File: config.mk
export PLATFORM = ihp-sg13g2
export DESIGN_NAME = hubris_run_controller
export DESIGN_NICKNAME = d
export VERILOG_FILES = /design/src/rtl/hubris_run_controller.sv
export SDC_FILE = /design/constraint.sdc
export NUM_CORES = 1
export LEC_CHECK = 0
export ABC_AREA = 1
export BUFFER_PORTS_ARGS = -buffer_cell sg13g2_buf_2
export CAP_MARGIN = 20
export CORE_ASPECT_RATIO = 1.2
export CORE_MARGIN = 20
export CORE_UTILIZATION = 32
export DETAILED_ROUTE_END_ITERATION = 8
export MAX_ROUTING_LAYER = Metal4
export PLACE_DENSITY_LB_ADDON = 0.3
export SKIP_CTS_REPAIR_TIMING = 1
export SLEW_MARGIN = 10
export SYNTH_ARGS = -nofsm -noshare
export SYNTH_HDL_FRONTEND = slang
export SYNTH_SLANG_ARGS = --single-unit
File: constraint.sdc
create_clock -name clk -period 4.44 [get_ports clk]
set_input_delay 0.666 -clock clk [delete_from_list [all_inputs] [get_ports clk]]
set_output_delay 0.666 -clock clk [all_outputs]
set_load 0.05 [all_outputs]
File: src/rtl/hubris_run_controller.sv
// Run-control and watchdog for Hubris cores: reset sequencing, RUN cycle count, per-hart halt capture.
// Optional retired-instruction counter enabled by defining RUN_CTRL_INSTRET_EN.
module hubris_run_controller #(
  parameter int NUM_HARTS    = 1,
  parameter int CNT_WIDTH    = 32,
  parameter int RESET_CYCLES = 4,
  parameter int CYCLE_LIMIT  = 100000
) (
  input  logic                 clk,
  input  logic                 reset,
  input  logic                 start,
  input  logic                 abort,
  input  logic [NUM_HARTS-1:0] halt_in,
  output logic                 core_reset,
  output logic [1:0]           state,
  output logic [NUM_HARTS-1:0] halted_mask,
  output logic [CNT_WIDTH-1:0] cycle_count,
  output logic                 done,
  output logic                 timeout
`ifdef RUN_CTRL_INSTRET_EN
  ,
  input  logic [NUM_HARTS-1:0] retire_in,
  output logic [CNT_WIDTH-1:0] instret_count
`endif
);

  typedef enum logic [1:0] {
    IDLE     = 2'd0,
    RST_HOLD = 2'd1,
    RUN      = 2'd2,
    DONE     = 2'd3
  } state_t;

  localparam int RW = (RESET_CYCLES > 1) ? $clog2(RESET_CYCLES) : 1;
  localparam logic [RW-1:0] RST_LAST = RW'(RESET_CYCLES - 1);

  state_t          st;
  logic [RW-1:0]   rst_cnt;

  function automatic logic [CNT_WIDTH-1:0] sat_add(input logic [CNT_WIDTH-1:0] a,
                                                   input logic [CNT_WIDTH-1:0] b);
    logic [CNT_WIDTH:0] sum;
    sum = {1'b0, a} + {1'b0, b};
    return sum[CNT_WIDTH] ? {CNT_WIDTH{1'b1}} : sum[CNT_WIDTH-1:0];
  endfunction

  logic [CNT_WIDTH-1:0] cnt_inc;
  logic [NUM_HARTS-1:0] mask_nxt;
  logic                 all_halted;
  logic                 limit_hit;

  always_comb begin
    cnt_inc    = sat_add(cycle_count, CNT_WIDTH'(1));
    mask_nxt   = halted_mask | halt_in;
    all_halted = &mask_nxt;
    // Compare in 64 bits so a limit wider than the counter never falsely matches.
    limit_hit  = (CYCLE_LIMIT != 0) && (64'(cnt_inc) == 64'(CYCLE_LIMIT));
  end

`ifdef RUN_CTRL_INSTRET_EN
  logic [CNT_WIDTH-1:0] retire_cnt;
  always_comb retire_cnt = CNT_WIDTH'($countones(retire_in & ~halted_mask));
`endif

  assign state = st;

  always_ff @(posedge clk) begin
    if (reset) begin
      st          <= IDLE;
      core_reset  <= 1'b1;
      halted_mask <= '0;
      cycle_count <= '0;
      done        <= 1'b0;
      timeout     <= 1'b0;
      rst_cnt     <= '0;
`ifdef RUN_CTRL_INSTRET_EN
      instret_count <= '0;
`endif
    end else begin
      case (st)
        IDLE, DONE: begin
          if (start) begin
            st          <= RST_HOLD;
            core_reset  <= 1'b1;
            halted_mask <= '0;
            cycle_count <= '0;
            done        <= 1'b0;
            timeout     <= 1'b0;
            rst_cnt     <= '0;
`ifdef RUN_CTRL_INSTRET_EN
            instret_count <= '0;
`endif
          end
        end
        RST_HOLD: begin
          if (abort) begin
            st <= IDLE;
          end else if (rst_cnt == RST_LAST) begin
            st         <= RUN;
            core_reset <= 1'b0;
          end else begin
            rst_cnt <= rst_cnt + RW'(1);
          end
        end
        RUN: begin
          // The aborting cycle still counts as a RUN cycle.
          cycle_count <= cnt_inc;
          halted_mask <= mask_nxt;
`ifdef RUN_CTRL_INSTRET_EN
          instret_count <= sat_add(instret_count, retire_cnt);
`endif
          if (abort) begin
            st         <= IDLE;
            core_reset <= 1'b1;
          end else if (all_halted) begin
            st      <= DONE;
            done    <= 1'b1;
            timeout <= 1'b0;
          end else if (limit_hit) begin
            st      <= DONE;
            done    <= 1'b1;
            timeout <= 1'b1;
          end
        end
        default: st <= IDLE;
      endcase
    end
  end

endmodule

* Word-level counts from Yosys, hierarchy flattened
Cells that the tools add are included.
Operators by class: $add $sub $neg 2, equality and inequality tests 14, muxes and demuxes 28, bitwise logic cells 1, reductions and logical operators 9
Operator list (count):
- $mux 32 | 2
- $pmux 32 s2 | 1
- $add 32x1->33 const B | 1
- $eq 32x17->1 const B | 1
- $mux 2 | 9
- $ne 2x2->1 const B | 6
- $reduce_and 4->1 | 3
- $mux 1 | 10
- $eq 2x2->1 const B | 3
- $ne 3x3->1 const B | 2
- $pmux 1 s2 | 3
- $pmux 2 s3 | 1
- $ne 4x4->1 const B | 1
- $pmux 2 s2 | 1
- $reduce_bool 2->1 | 2
- $pmux 1 s3 | 1
- $reduce_and 3->1 | 1
- $add 2x1->2 const B | 1
- $eq 2x1->1 const B | 1
- $logic_not 2->1 | 1
- $reduce_and 2->1 | 1
- $reduce_or 2->1 | 1
- $or 1x1->1 | 1
Word-level totals: register bits after elaboration 40, word-level logic and storage cells 61

* Logic depth before layout (Yosys ltp)
Gate-level depths: netlist (run 1).
depth in word-level cells 7, gate-level depth with buffers 21, gate-level depth less buffers 21

* Least setup slack after synthesis (run 1)
OpenSTA, ideal clock, no wires.
path type register to register, start register cycle_count[0], end register st[0] (netlist: state[0]), arrival 2.007 ns, setup slack 2.307 ns, cell stages (with the launch flop) 19, path buffers 0, clock period less this slack 2.133 ns, path through dfrbpq_1 > nand2_2 > nor3_2 > nand2_2 > nor3_2 > nand3_1 > nor3_2 > nand2_2 > nor2_2 > nand3_1 > o21ai_1 > nor2b_1 > nand3_1 > nand2_2 > nand2_2 > nand2_2 > nand2_2 > nand2_1 > a21oi_2
Between the ends: word-level cells in the longest chain between the ends 5
Ends and longest elaborated chain:
- from (decl) | line 17 | output logic [CNT_WIDTH-1:0] cycle_count,
- from (signal assigned) | line 107 | cycle_count <= cnt_inc;
- $add 32x1->33 | line 43 | sum = {1'b0, a} + {1'b0, b};
- $mux 32 | line 44 | return sum[CNT_WIDTH] ? {CNT_WIDTH{1'b1}} : sum[CNT_WIDTH-1:0];
- $eq 32x17->1 | line 57 | limit_hit = (CYCLE_LIMIT != 0) && (64'(cnt_inc) == 64'(CYCLE_LIMIT));
- $ne 4x4->1 (no line)
- $reduce_and 3->1 (no line)
- to (signal assigned) | line 69 | st <= IDLE;
- to (signal assigned) | line 83 | st <= RST_HOLD;
- to (signal assigned) | line 97 | st <= IDLE;
- to (decl) | line 37 | state_t st;
No other way between the ends. A chain may end at the register's enable or synchronous reset.

* Worst setup path in the final report (run 1)
start register cycle_count[0], end register st[1] (netlist: state[1])
The elaborated chain is that of the path after synthesis.

==> reports/metrics.yaml, run 1 <==
placed_design:
  place_inst: 439
  dp_hpwl_um: 7327
  io_buffers: 42
  place_ws_ns: 2.123
  dpl_cell_area_sq_um: 5349
  gp_congestion: 0.6162
worst_setup_path:
  rr_startpoint: "cycle_count[0]"
  cpMostUsedCell: "nand2_2"
  r2r-end: "state[1]"
  endpoint_kind: "register"
  critical_path_class: "reg -> reg"
  path_delay_family: "simple AND/OR/NAND/NOR gates"
  cp_max_fo: 7
  reg2regPathDepth: 18
  slowest_stage: "dfrbpq_1"
  r2r_slack_ns: 2.11
  crit_chain: "nand2_2 -> nor3_2 -> nand2_2 -> nor3_2 -> nand3_1 -> nor3_2 -> nand2_2 -> nor2_2 -> nand3_1 -> o21ai_1 -> nor2b_1 -> nand3_1 -> nand2_2 -> nand2_2 -> nand2_2 -> nand2_2 -> nand2_1 -> a21oi_1"
  worst-path-buf-inv: 0
  worstPathRequired_ns: 4.55
  crit_path_start: "cycle_count[0]"
  arrival_ns: 2.45
  slowest_delay_ns: 0.25
  crit_path_start_kind: "register"
cells_and_area:
  syn2layout_area_growth_pct: 18.06
  final_cell_mix: "nand2_1, a21oi_1, buf_2"
  fin_cells: 448
  num_antenna_cells: 0
  drive_gt1_share_pct: 15.18
  final_common_cell: "nand2_1"
  final_core_util_pct: 38.96
  nNetsFinal: 455
  final_area_sq_um: 5479
  fill_cells: 975
run_status:
  status: "finished clean"
timing:
  rsz0062_at_grt: "no"
  drv_fanout: 0
  setup_viol: 0
  skew_ns: 0.004519
  period_share_pct: 52.59
  worst_slack_ns: 2.105
  fmax_mhz: 428.3
  hold_violations: 0
  worstMarginPinSlew_ns: 0.2378
  slew_viol_final: 0
  final.setup.tns_ns: 0
  min_period_ns: 2.335
  slew_headroom_pct: 90.51
global_route:
  grt_pass1_vias: 2363
  grt_usage_pct: 6.685
  grt_overflow: 0
  antenna_found_initial: 0
  grt_pass1_wl_um: 13900
  grt_max_degree: 9
floorplan:
  nWellTaps: 0
  die_w_um: 149.9
  io_pins: 43
  die_h_um: 171.9
  core_region_area_sq_um: 14070
  die_area_sq_um: 25780
  start_util_pct: 33.00
  row_count: 34
clock_network:
  cts_made_buffers: 9
  cts.sinks: 40
  cts_buffer_depth: 2
  htreeDepth: 3
  clk_pin_slew_worst_paths_ns: 0.04
  cts_tree: "done"
  root_buffer: "buf_4"
  insertion_delay_ns: 0.23
synthesis:
  syn_area_per_cell_sq_um: 13.19
  synth_cell_type_count: 24
  yosys_warnings: 1
  synthCells: 352
  synth.yosys.seq_area_share_pct: 42.22
  ys_ff_latch: 40
  syn-cell-area_sq_um: 4641
drt:
  wirelength_um: 8860
  post-route-drc-count: 0
  drt-initial-drc-count: 97
  vias_per_cell: 5.288
  num_vias: 2369
  wl_per_cell_um: 19.78
  ant_nets: 0
  firstDrtPassIters: 4
power_and_ir_drop:
  p_leak_uw: 0.5379
  ir_drop_uv: 3840
  powerDensity_nw_per_um2: 129.2
hold_path:
  hp-start: "rst_cnt[1]"
  holdCritPathClass: "reg -> reg"
  hold-path-endpoint: "rst_cnt[1]"
  whs_path_depth: 2
flow_run:
  drv_cap: 0
metal layers:
| layer | GRT usage, % | wire [um] | part of all wire [%] |
|---|---|---|---|
| Metal5 | - | 0 | 0 |
| Metal4 | 0.05433 | 138 | 1.6 |
| Metal3 | 7.578 | 3723 | 42 |
| Metal2 | 12.15 | 4998 | 56 |
stage by stage:
step           hold slack [ns]  total power [uW]
6_report                0.3004             707.9
5_1_grt                 0.3259             734.5
4_1_cts                 0.3066             715.5
3_5_place_dp            0.2935             557.7
3_3_place_gp            0.2837             557.5
2_1_floorplan           0.2717             541.5
power by group:
group	total, uW	switching, uW	internal, uW
registers	496	2.64	494
logic	55.0	40.8	14.2
clock network	157	82.0	74.3
total	708	125	582
flip-flops by register name, summed over array words and instances, names as in the netlist:
| register | cells |
|---|---|
| timeout | 1 |
| rst_cnt | 2 |
| state | 2 |
| halted_mask | 1 |
| core_reset | 1 |
| done | 1 |
| cycle_count | 32 |
cell families (layout without fill, tap and decap cells):
kind of cell           after synthesis  count (layout)  share of synthesized area, %
flip-flops                          40              40                         42.22
AND/OR/NAND/NOR                    169             169                         30.45
AO/OA/AOI/OAI                       77              77                         16.58
XOR/XNOR                            13              13                         4.066
buffers and inverters               52             109                         6.529
other                                1              40                        0.1564
cells in the mapped netlist:
cell | number | area, sq um
nor4_2 | 1 | 21.77
nand2_1 | 89 | 645.9
nand2_2 | 8 | 87.09
dfrbpq_1 | 40 | 1960
nor2_1 | 27 | 196.0
a21o_1 | 18 | 228.6
nor4_1 | 1 | 10.89
buf_1 | 11 | 79.83
nor3_1 | 8 | 72.58
xor2_1 | 2 | 29.03
inv_1 | 41 | 223.2
tiehi | 1 | 7.258
nand3_1 | 14 | 127.0
a21oi_1 | 42 | 381.0
nor3_2 | 6 | 97.98
nand4_1 | 3 | 32.66
and2_1 | 1 | 9.072
a21oi_2 | 1 | 14.52
nor2_2 | 1 | 10.89
xnor2_1 | 11 | 159.7
nand2b_1 | 5 | 45.36
o21ai_1 | 16 | 145.2
nand3b_1 | 3 | 38.10
nor2b_1 | 2 | 18.14
worst max-delay path by stage:
stage	to	slack [ns]	depth (start not counted)
after global placement	state[0]	2.17	17
after global routing	state[1]	1.86	18
after CTS	state[1]	2.12	18
after floorplan	state[0]	2.31	18
after detailed placement	state[1]	2.12	18
final	state[1]	2.11	18
area by class of cell:
class,instances,area (sq um),area share [%]
multi-input combinational,259,2371,43.28
sequential,40,1960,35.76
timing repair buffer,59,504.4,9.205
tie,40,290.3,5.298
inverter,41,223.2,4.073
clock buffer,9,130.6,2.384
tightest hold or removal path: cells and delay by family, from the launching register on:
family | cells | cell delay, ns
buf+inv | 1 | 0.03
compound gates | 1 | 0.05
flops | 1 | 0.18
(Power assumes the default switching activity.)
==> run 2, diff against run 1 <==
Clock period 4.44 ns to 2.4 ns, I/O delays scaled along.
==> reports/metrics.yaml, run 2 (synthesis gave the netlist of run 1 again) <==
run_status:
  status: "finished clean"
timing:
  min_period_ns: 2.137  # -0.1980 ns
  slew_headroom_pct: 91.20  # +0.69 points
  slew_viol_final: 0  # unchanged
  drv_fanout: 0  # unchanged
  period_share_pct: 89.04  # +36 points
  rsz0062_at_grt: "no"
  setup_viol: 0  # unchanged
  fmax_mhz: 468.0  # +9.3%
  skew_ns: 0.007599  # +0.003080 ns
  worstMarginPinSlew_ns: 0.2206  # -0.01722 ns
  hold_violations: 0  # unchanged
  final.setup.tns_ns: 0  # unchanged
clock_network:
  cts_made_buffers: 9  # unchanged
  clk_pin_slew_worst_paths_ns: 0.04  # about the same
  root_buffer: "buf_4"
  cts.sinks: 40  # unchanged
  htreeDepth: 3  # unchanged
  cts_buffer_depth: 2  # unchanged
  insertion_delay_ns: 0.23  # about the same
  cts_tree: "done"
cells_and_area:
  max_flop_register: "cycle_count"
  final_cell_mix: "nand2_1, a21oi_1, buf_2"
  nNetsFinal: 459  # +0.88%
  fill_cells: 966  # -0.92%
  drive_gt1_share_pct: 16.15  # +0.97 points
  largest_reg_flops: 32  # unchanged
  syn2layout_area_growth_pct: 19.16
  final_common_cell: "nand2_1"
  num_antenna_cells: 0  # unchanged
drt:
  ant_nets: 0  # unchanged
  wl_metal2_um: 5127  # +2.6%
  drt-initial-drc-count: 101  # +4.1%
  num_vias: 2422  # +2.2%
  wl_per_cell_um: 20.28  # +2.5%
  firstDrtPassIters: 4  # unchanged
  wirelength_um: 9167  # +3.5%
  wl_metal4_um: 148  # +7.2%
  wl_metal3_um: 3891  # +4.5%
  vias_per_cell: 5.358  # +1.3%
  post-route-drc-count: 0  # unchanged
worst_setup_path:
  worst-path-buf-inv: 2  # +2
  endpoint_kind: "register"
  cpMostUsedCell: "nand2_2"
  slowest_stage: "dfrbpq_1"
  cp_max_fo: 4  # -3
  worstPathRequired_ns: 2.51  # -2.04 ns
  crit_chain: "inv_1 -> nor3_1 -> nand2_2 -> nor3_2 -> nand3_1 -> nor3_2 -> nand2_2 -> nor2_2 -> nand3_1 -> buf_4 -> o21ai_1 -> nor2b_1 -> nand3_1 -> nand2_2 -> nand2_2 -> nand2_2 -> nand2_2 -> nand2_1 -> a21oi_1"
  slowest_delay_ns: 0.23  # -0.02 ns
  crit_path_start_kind: "register"
  path_delay_family: "simple AND/OR/NAND/NOR gates"
  arrival_ns: 2.24  # -0.21 ns
  critical_path_class: "reg -> reg"
floorplan:
  row_count: 34  # unchanged
  start_util_pct: 33.00  # unchanged
  io_pins: 43  # unchanged
  die_h_um: 171.9  # unchanged
  nWellTaps: 0  # unchanged
  core_region_area_sq_um: 14070  # unchanged
  die_w_um: 149.9  # unchanged
  die_area_sq_um: 25780  # unchanged
hold_path:
  holdCritPathClass: "reg -> reg"
flow_run:
  drv_cap: 0  # unchanged
global_route:
  grt_pass1_vias: 2462  # +4.2%
  grt_usage_pct: 7.036  # +0.35 points
  grt_pass1_wl_um: 14610  # +5.1%
  grt_max_degree: 9  # unchanged
  antenna_found_initial: 0  # unchanged
  grt_overflow: 0  # unchanged
placed_design:
  io_buffers: 42  # unchanged
  dp_hpwl_um: 7438  # +1.5%
  gp_congestion: 0.6134  # -0.45%
power_and_ir_drop:
  powerDensity_nw_per_um2: 237.4  # +84%
  p_leak_uw: 0.5380  # about the same
  ir_drop_uv: 2617  # -32%
  finalPower_uw: 1313  # +85%
-- run 2: area by class of cell --
cell class / count / area (sq um) / share of cell area, %
Inverter: 41 / 223.2 / 4.035
Sequential cell: 40 / 1960 / 35.43
Tie cell: 40 / 290.3 / 5.249
Multi-Input combinational cell: 259 / 2386 / 43.14
Clock buffer: 9 / 130.6 / 2.362
Timing Repair Buffer: 63 / 540.7 / 9.777
-- run 2: routing by layer --
metal   track usage, %  part of all wire (%)
Metal2           12.86                    56
Metal3           7.967                    42
Metal4               0                   1.6
Metal5               -                     0
-- run 2: worst paths after layout --
kind / startpoint / depth (start not counted) / to / slack, ns
max: cycle_count[9] / 19 / state[1] / 0.26
min: timeout / 2 / timeout / 0.30
max reg2reg: cycle_count[9] / 19 / state[1] / 0.26
min reg2reg: timeout / 2 / timeout / 0.30
-- run 2: worst reg2reg max path, stage delays in order, from the launching register on --
cell and delay (ns):
dfrbpq_1 0.23, inv_1 0.06, nor3_1 0.17, nand2_2 0.10
nor3_2 0.15, nand3_1 0.16, nor3_2 0.17, nand2_2 0.09
nor2_2 0.08, nand3_1 0.10, buf_4 0.10, o21ai_1 0.06
nor2b_1 0.13, nand3_1 0.13, nand2_2 0.07, nand2_2 0.05
nand2_2 0.03, nand2_2 0.05, nand2_1 0.04, a21oi_1 0.05
-- run 2: power by group --
part	internal, uW	total, uW	switching [uW]
Sequential	913	918	5.01
Clock	138	293	155
Combinational	26.0	102	76.4
-- run 2: through the flow --
step	util [%]	cell area (sq um)	worst slack, ns	std cells	hold slack (ns)
floorplan	-	4924	0.2672	391	0.2717
global placement	38.03	5349	0.1338	439	0.2875
detailed placement	38.03	5349	0.1494	439	0.2958
CTS	38.96	5479	0.1297	448	0.2966
global route	39.32	5530	0.03005	452	0.3005
finish	39.32	5530	0.2631	452	0.2963
==> run 3, diff against run 2 <==
Settings changed: BUFFER_PORTS_ARGS -buffer_cell sg13g2_buf_2 to not set, CTS_CLUSTER_SIZE set to 4, DONT_BUFFER_PORTS set to 1, REMOVE_ABC_BUFFERS set to 1.
==> reports/metrics.yaml, run 3 (synthesis gave the netlist of run 1 again) <==
power_and_ir_drop:
  p_leak_uw: 0.5619  # +4.4%
  ir_drop_uv: 2214  # -15%
  powerDensity_nw_per_um2: 248.4  # +4.6%
worst_setup_path:
  rr_startpoint: "cycle_count[1]"
  worst-path-buf-inv: 2  # unchanged
  crit_chain: "nand2_2 -> nor2_1 -> nand2_1 -> nor2b_1 -> nand2_2 -> nor4_2 -> nand2_1 -> nor2_1 -> nand3_1 -> nor3_1 -> nand2_2 -> buf_1 -> buf_1 -> a21o_1 -> a21oi_1"
  crit_path_start_kind: "register"
  cpMostUsedCell: "nand2_2"
  slowest_stage: "dfrbpq_1"
  worstPathRequired_ns: 2.51  # about the same
  slowest_delay_ns: 0.19  # -0.04 ns
  cp_max_fo: 7  # +3
  endpoint_kind: "register"
  path_delay_family: "simple AND/OR/NAND/NOR gates"
  crit_path_start: "cycle_count[1]"
  arrival_ns: 2.24  # about the same
  critical_path_class: "reg -> reg"
global_route:
  grt_usage_pct: 7.288  # +0.25 points
  grt_pass1_vias: 2398  # -2.6%
  top_usage_layer: "Metal2"
  groute.layer.metal2.usage_pct: 13.78  # +0.92 points
  antenna_found_initial: 0  # unchanged
  metal4_usage_pct: 0  # unchanged
  globalRoutemetal3Util_pct: 7.897  # -0.069 points
  grt_overflow: 0  # unchanged
  grt_max_degree: 37  # +28
  grt_pass1_wl_um: 14820  # +1.4%
cells_and_area:
  nNetsFinal: 429  # -6.5%
  max_flop_register: "cycle_count"
  final_common_cell: "nand2_1"
  num_antenna_cells: 0  # unchanged
  fin_cells: 422  # -6.6%
  syn2layout_area_growth_pct: 12.43
  final_cell_mix: "nand2_1, a21oi_1, inv_1"
  largest_reg_flops: 32  # unchanged
  drive_gt1_share_pct: 6.398  # -9.8 points
floorplan:
  io_pins: 43  # unchanged
  die_h_um: 171.9  # unchanged
  nWellTaps: 0  # unchanged
  row_count: 34  # unchanged
  start_util_pct: 33.00  # unchanged
  core_region_area_sq_um: 14070  # unchanged
  die_area_sq_um: 25780  # unchanged
  die_w_um: 149.9  # unchanged
clock_network:
  clk_pin_slew_worst_paths_ns: 0.04  # about the same
  insertion_delay_ns: 0.23  # about the same
  root_buffer: "buf_4"
  htreeDepth: 3  # unchanged
  cts_buffer_depth: 2  # unchanged
  cts_made_buffers: 9  # unchanged
  cts.sinks: 40  # unchanged
  cts_tree: "done"
timing:
  worst_slack_ns: 0.2616  # -0.001472 ns
  min_period_ns: 2.138  # +0.001472 ns
  drv_fanout: 0  # unchanged
  hold_violations: 0  # unchanged
  slew_viol_final: 0  # unchanged
  worstMarginPinSlew_ns: 0.3184  # +0.09778 ns
  slew_headroom_pct: 87.30  # -3.9 points
  setup_viol: 0  # unchanged
  skew_ns: 0.004894  # -0.002706 ns
  fmax_mhz: 467.6  # about the same
  period_share_pct: 89.10  # about the same
  final.setup.tns_ns: 0  # unchanged
  rsz0062_at_grt: "no"
drt:
  post-route-drc-count: 0  # unchanged
  wirelength_um: 9388  # +2.4%
  firstDrtPassIters: 4  # unchanged
  ant_nets: 0  # unchanged
  vias_per_cell: 5.533  # +3.3%
  num_vias: 2335  # -3.6%
  drt-initial-drc-count: 117  # +16%
  wl_per_cell_um: 22.25  # +9.7%
hold_path:
  holdCritPathClass: "in -> reg"
  hp-start: "reset"
placed_design:
  place_inst: 411  # -6.4%
  io_buffers: 0  # -100%
  dp_hpwl_um: 7495  # +0.77%
  gp_congestion: 0.6006  # -2.1%
  place_ws_ns: 0.1552  # +0.005802 ns
flow_run:
  drv_cap: 0  # unchanged
run_status:
  status: "finished clean"
-- run 3: cell types whose count changed in the layout (fill, tap and decap cells not counted) --
cell,previous run,this run
buf_4,10,9
nor2_2,2,1
nor2b_1,1,2
nand2_1,87,88
nand2_2,10,9
buf_1,20,33
nor2b_2,1,0
buf_2,42,0
nor2_1,26,27
-- run 3: worst paths after layout --
kind,endpoint,slack [ns],depth (start not counted)
max,cycle_count[27],0.26,15
max reg2reg,cycle_count[27],0.26,15
min,cycle_count[14],0.18,1
min reg2reg,rst_cnt[1],0.30,2
-- run 3: layout make-up --
class                           instances  area [sq um]
Fill cell                             932          8847
Multi-Input combinational cell        259          2375
Sequential cell                        40          1960
Tie cell                               40         290.3
Timing Repair Buffer                   33         239.5
Inverter                               41         223.2
Clock buffer                            9         130.6
-- run 3: worst reg2reg max path, stage by stage (launching register included) --
cell	delay, ns
dfrbpq_1	0.19
nand2_2	0.08
nor2_1	0.09
nand2_1	0.11
nor2b_1	0.14
nand2_2	0.11
nor4_2	0.14
nand2_1	0.12
nor2_1	0.11
nand3_1	0.15
nor3_1	0.15
nand2_2	0.10
buf_1	0.12
buf_1	0.16
a21o_1	0.15
a21oi_1	0.07
-- run 3: power breakdown --
group | switching (uW) | total, uW | internal, uW
Sequential | 20.4 | 934 | 913
Clock | 151 | 288 | 137
Combinational | 55.7 | 74.1 | 18.4
Total | 227 | 1300 | 1070
-- run 3: per-layer routing --
metal   vias to the layer above  part of all wire [%]  routed length (um)
Metal1                     1272                     -                   -
Metal2                     1026                    55                5172
Metal3                       37                    42                3989
Metal4                        0                   2.4                 226
Metal5                        -                     0                   0
-- run 3: through the flow --
step	hold slack, ns	total power, uW	util, %	area (sq um)
final	0.1827	1296	37.10	5218
after global routing	0.1621	1349	37.10	5218
after CTS	0.1860	1312	36.97	5200
after detailed placement	0.2935	1020	36.04	5069
after global placement	0.2906	1018	36.04	5069
after floorplan	0.2716	993.1	-	4844
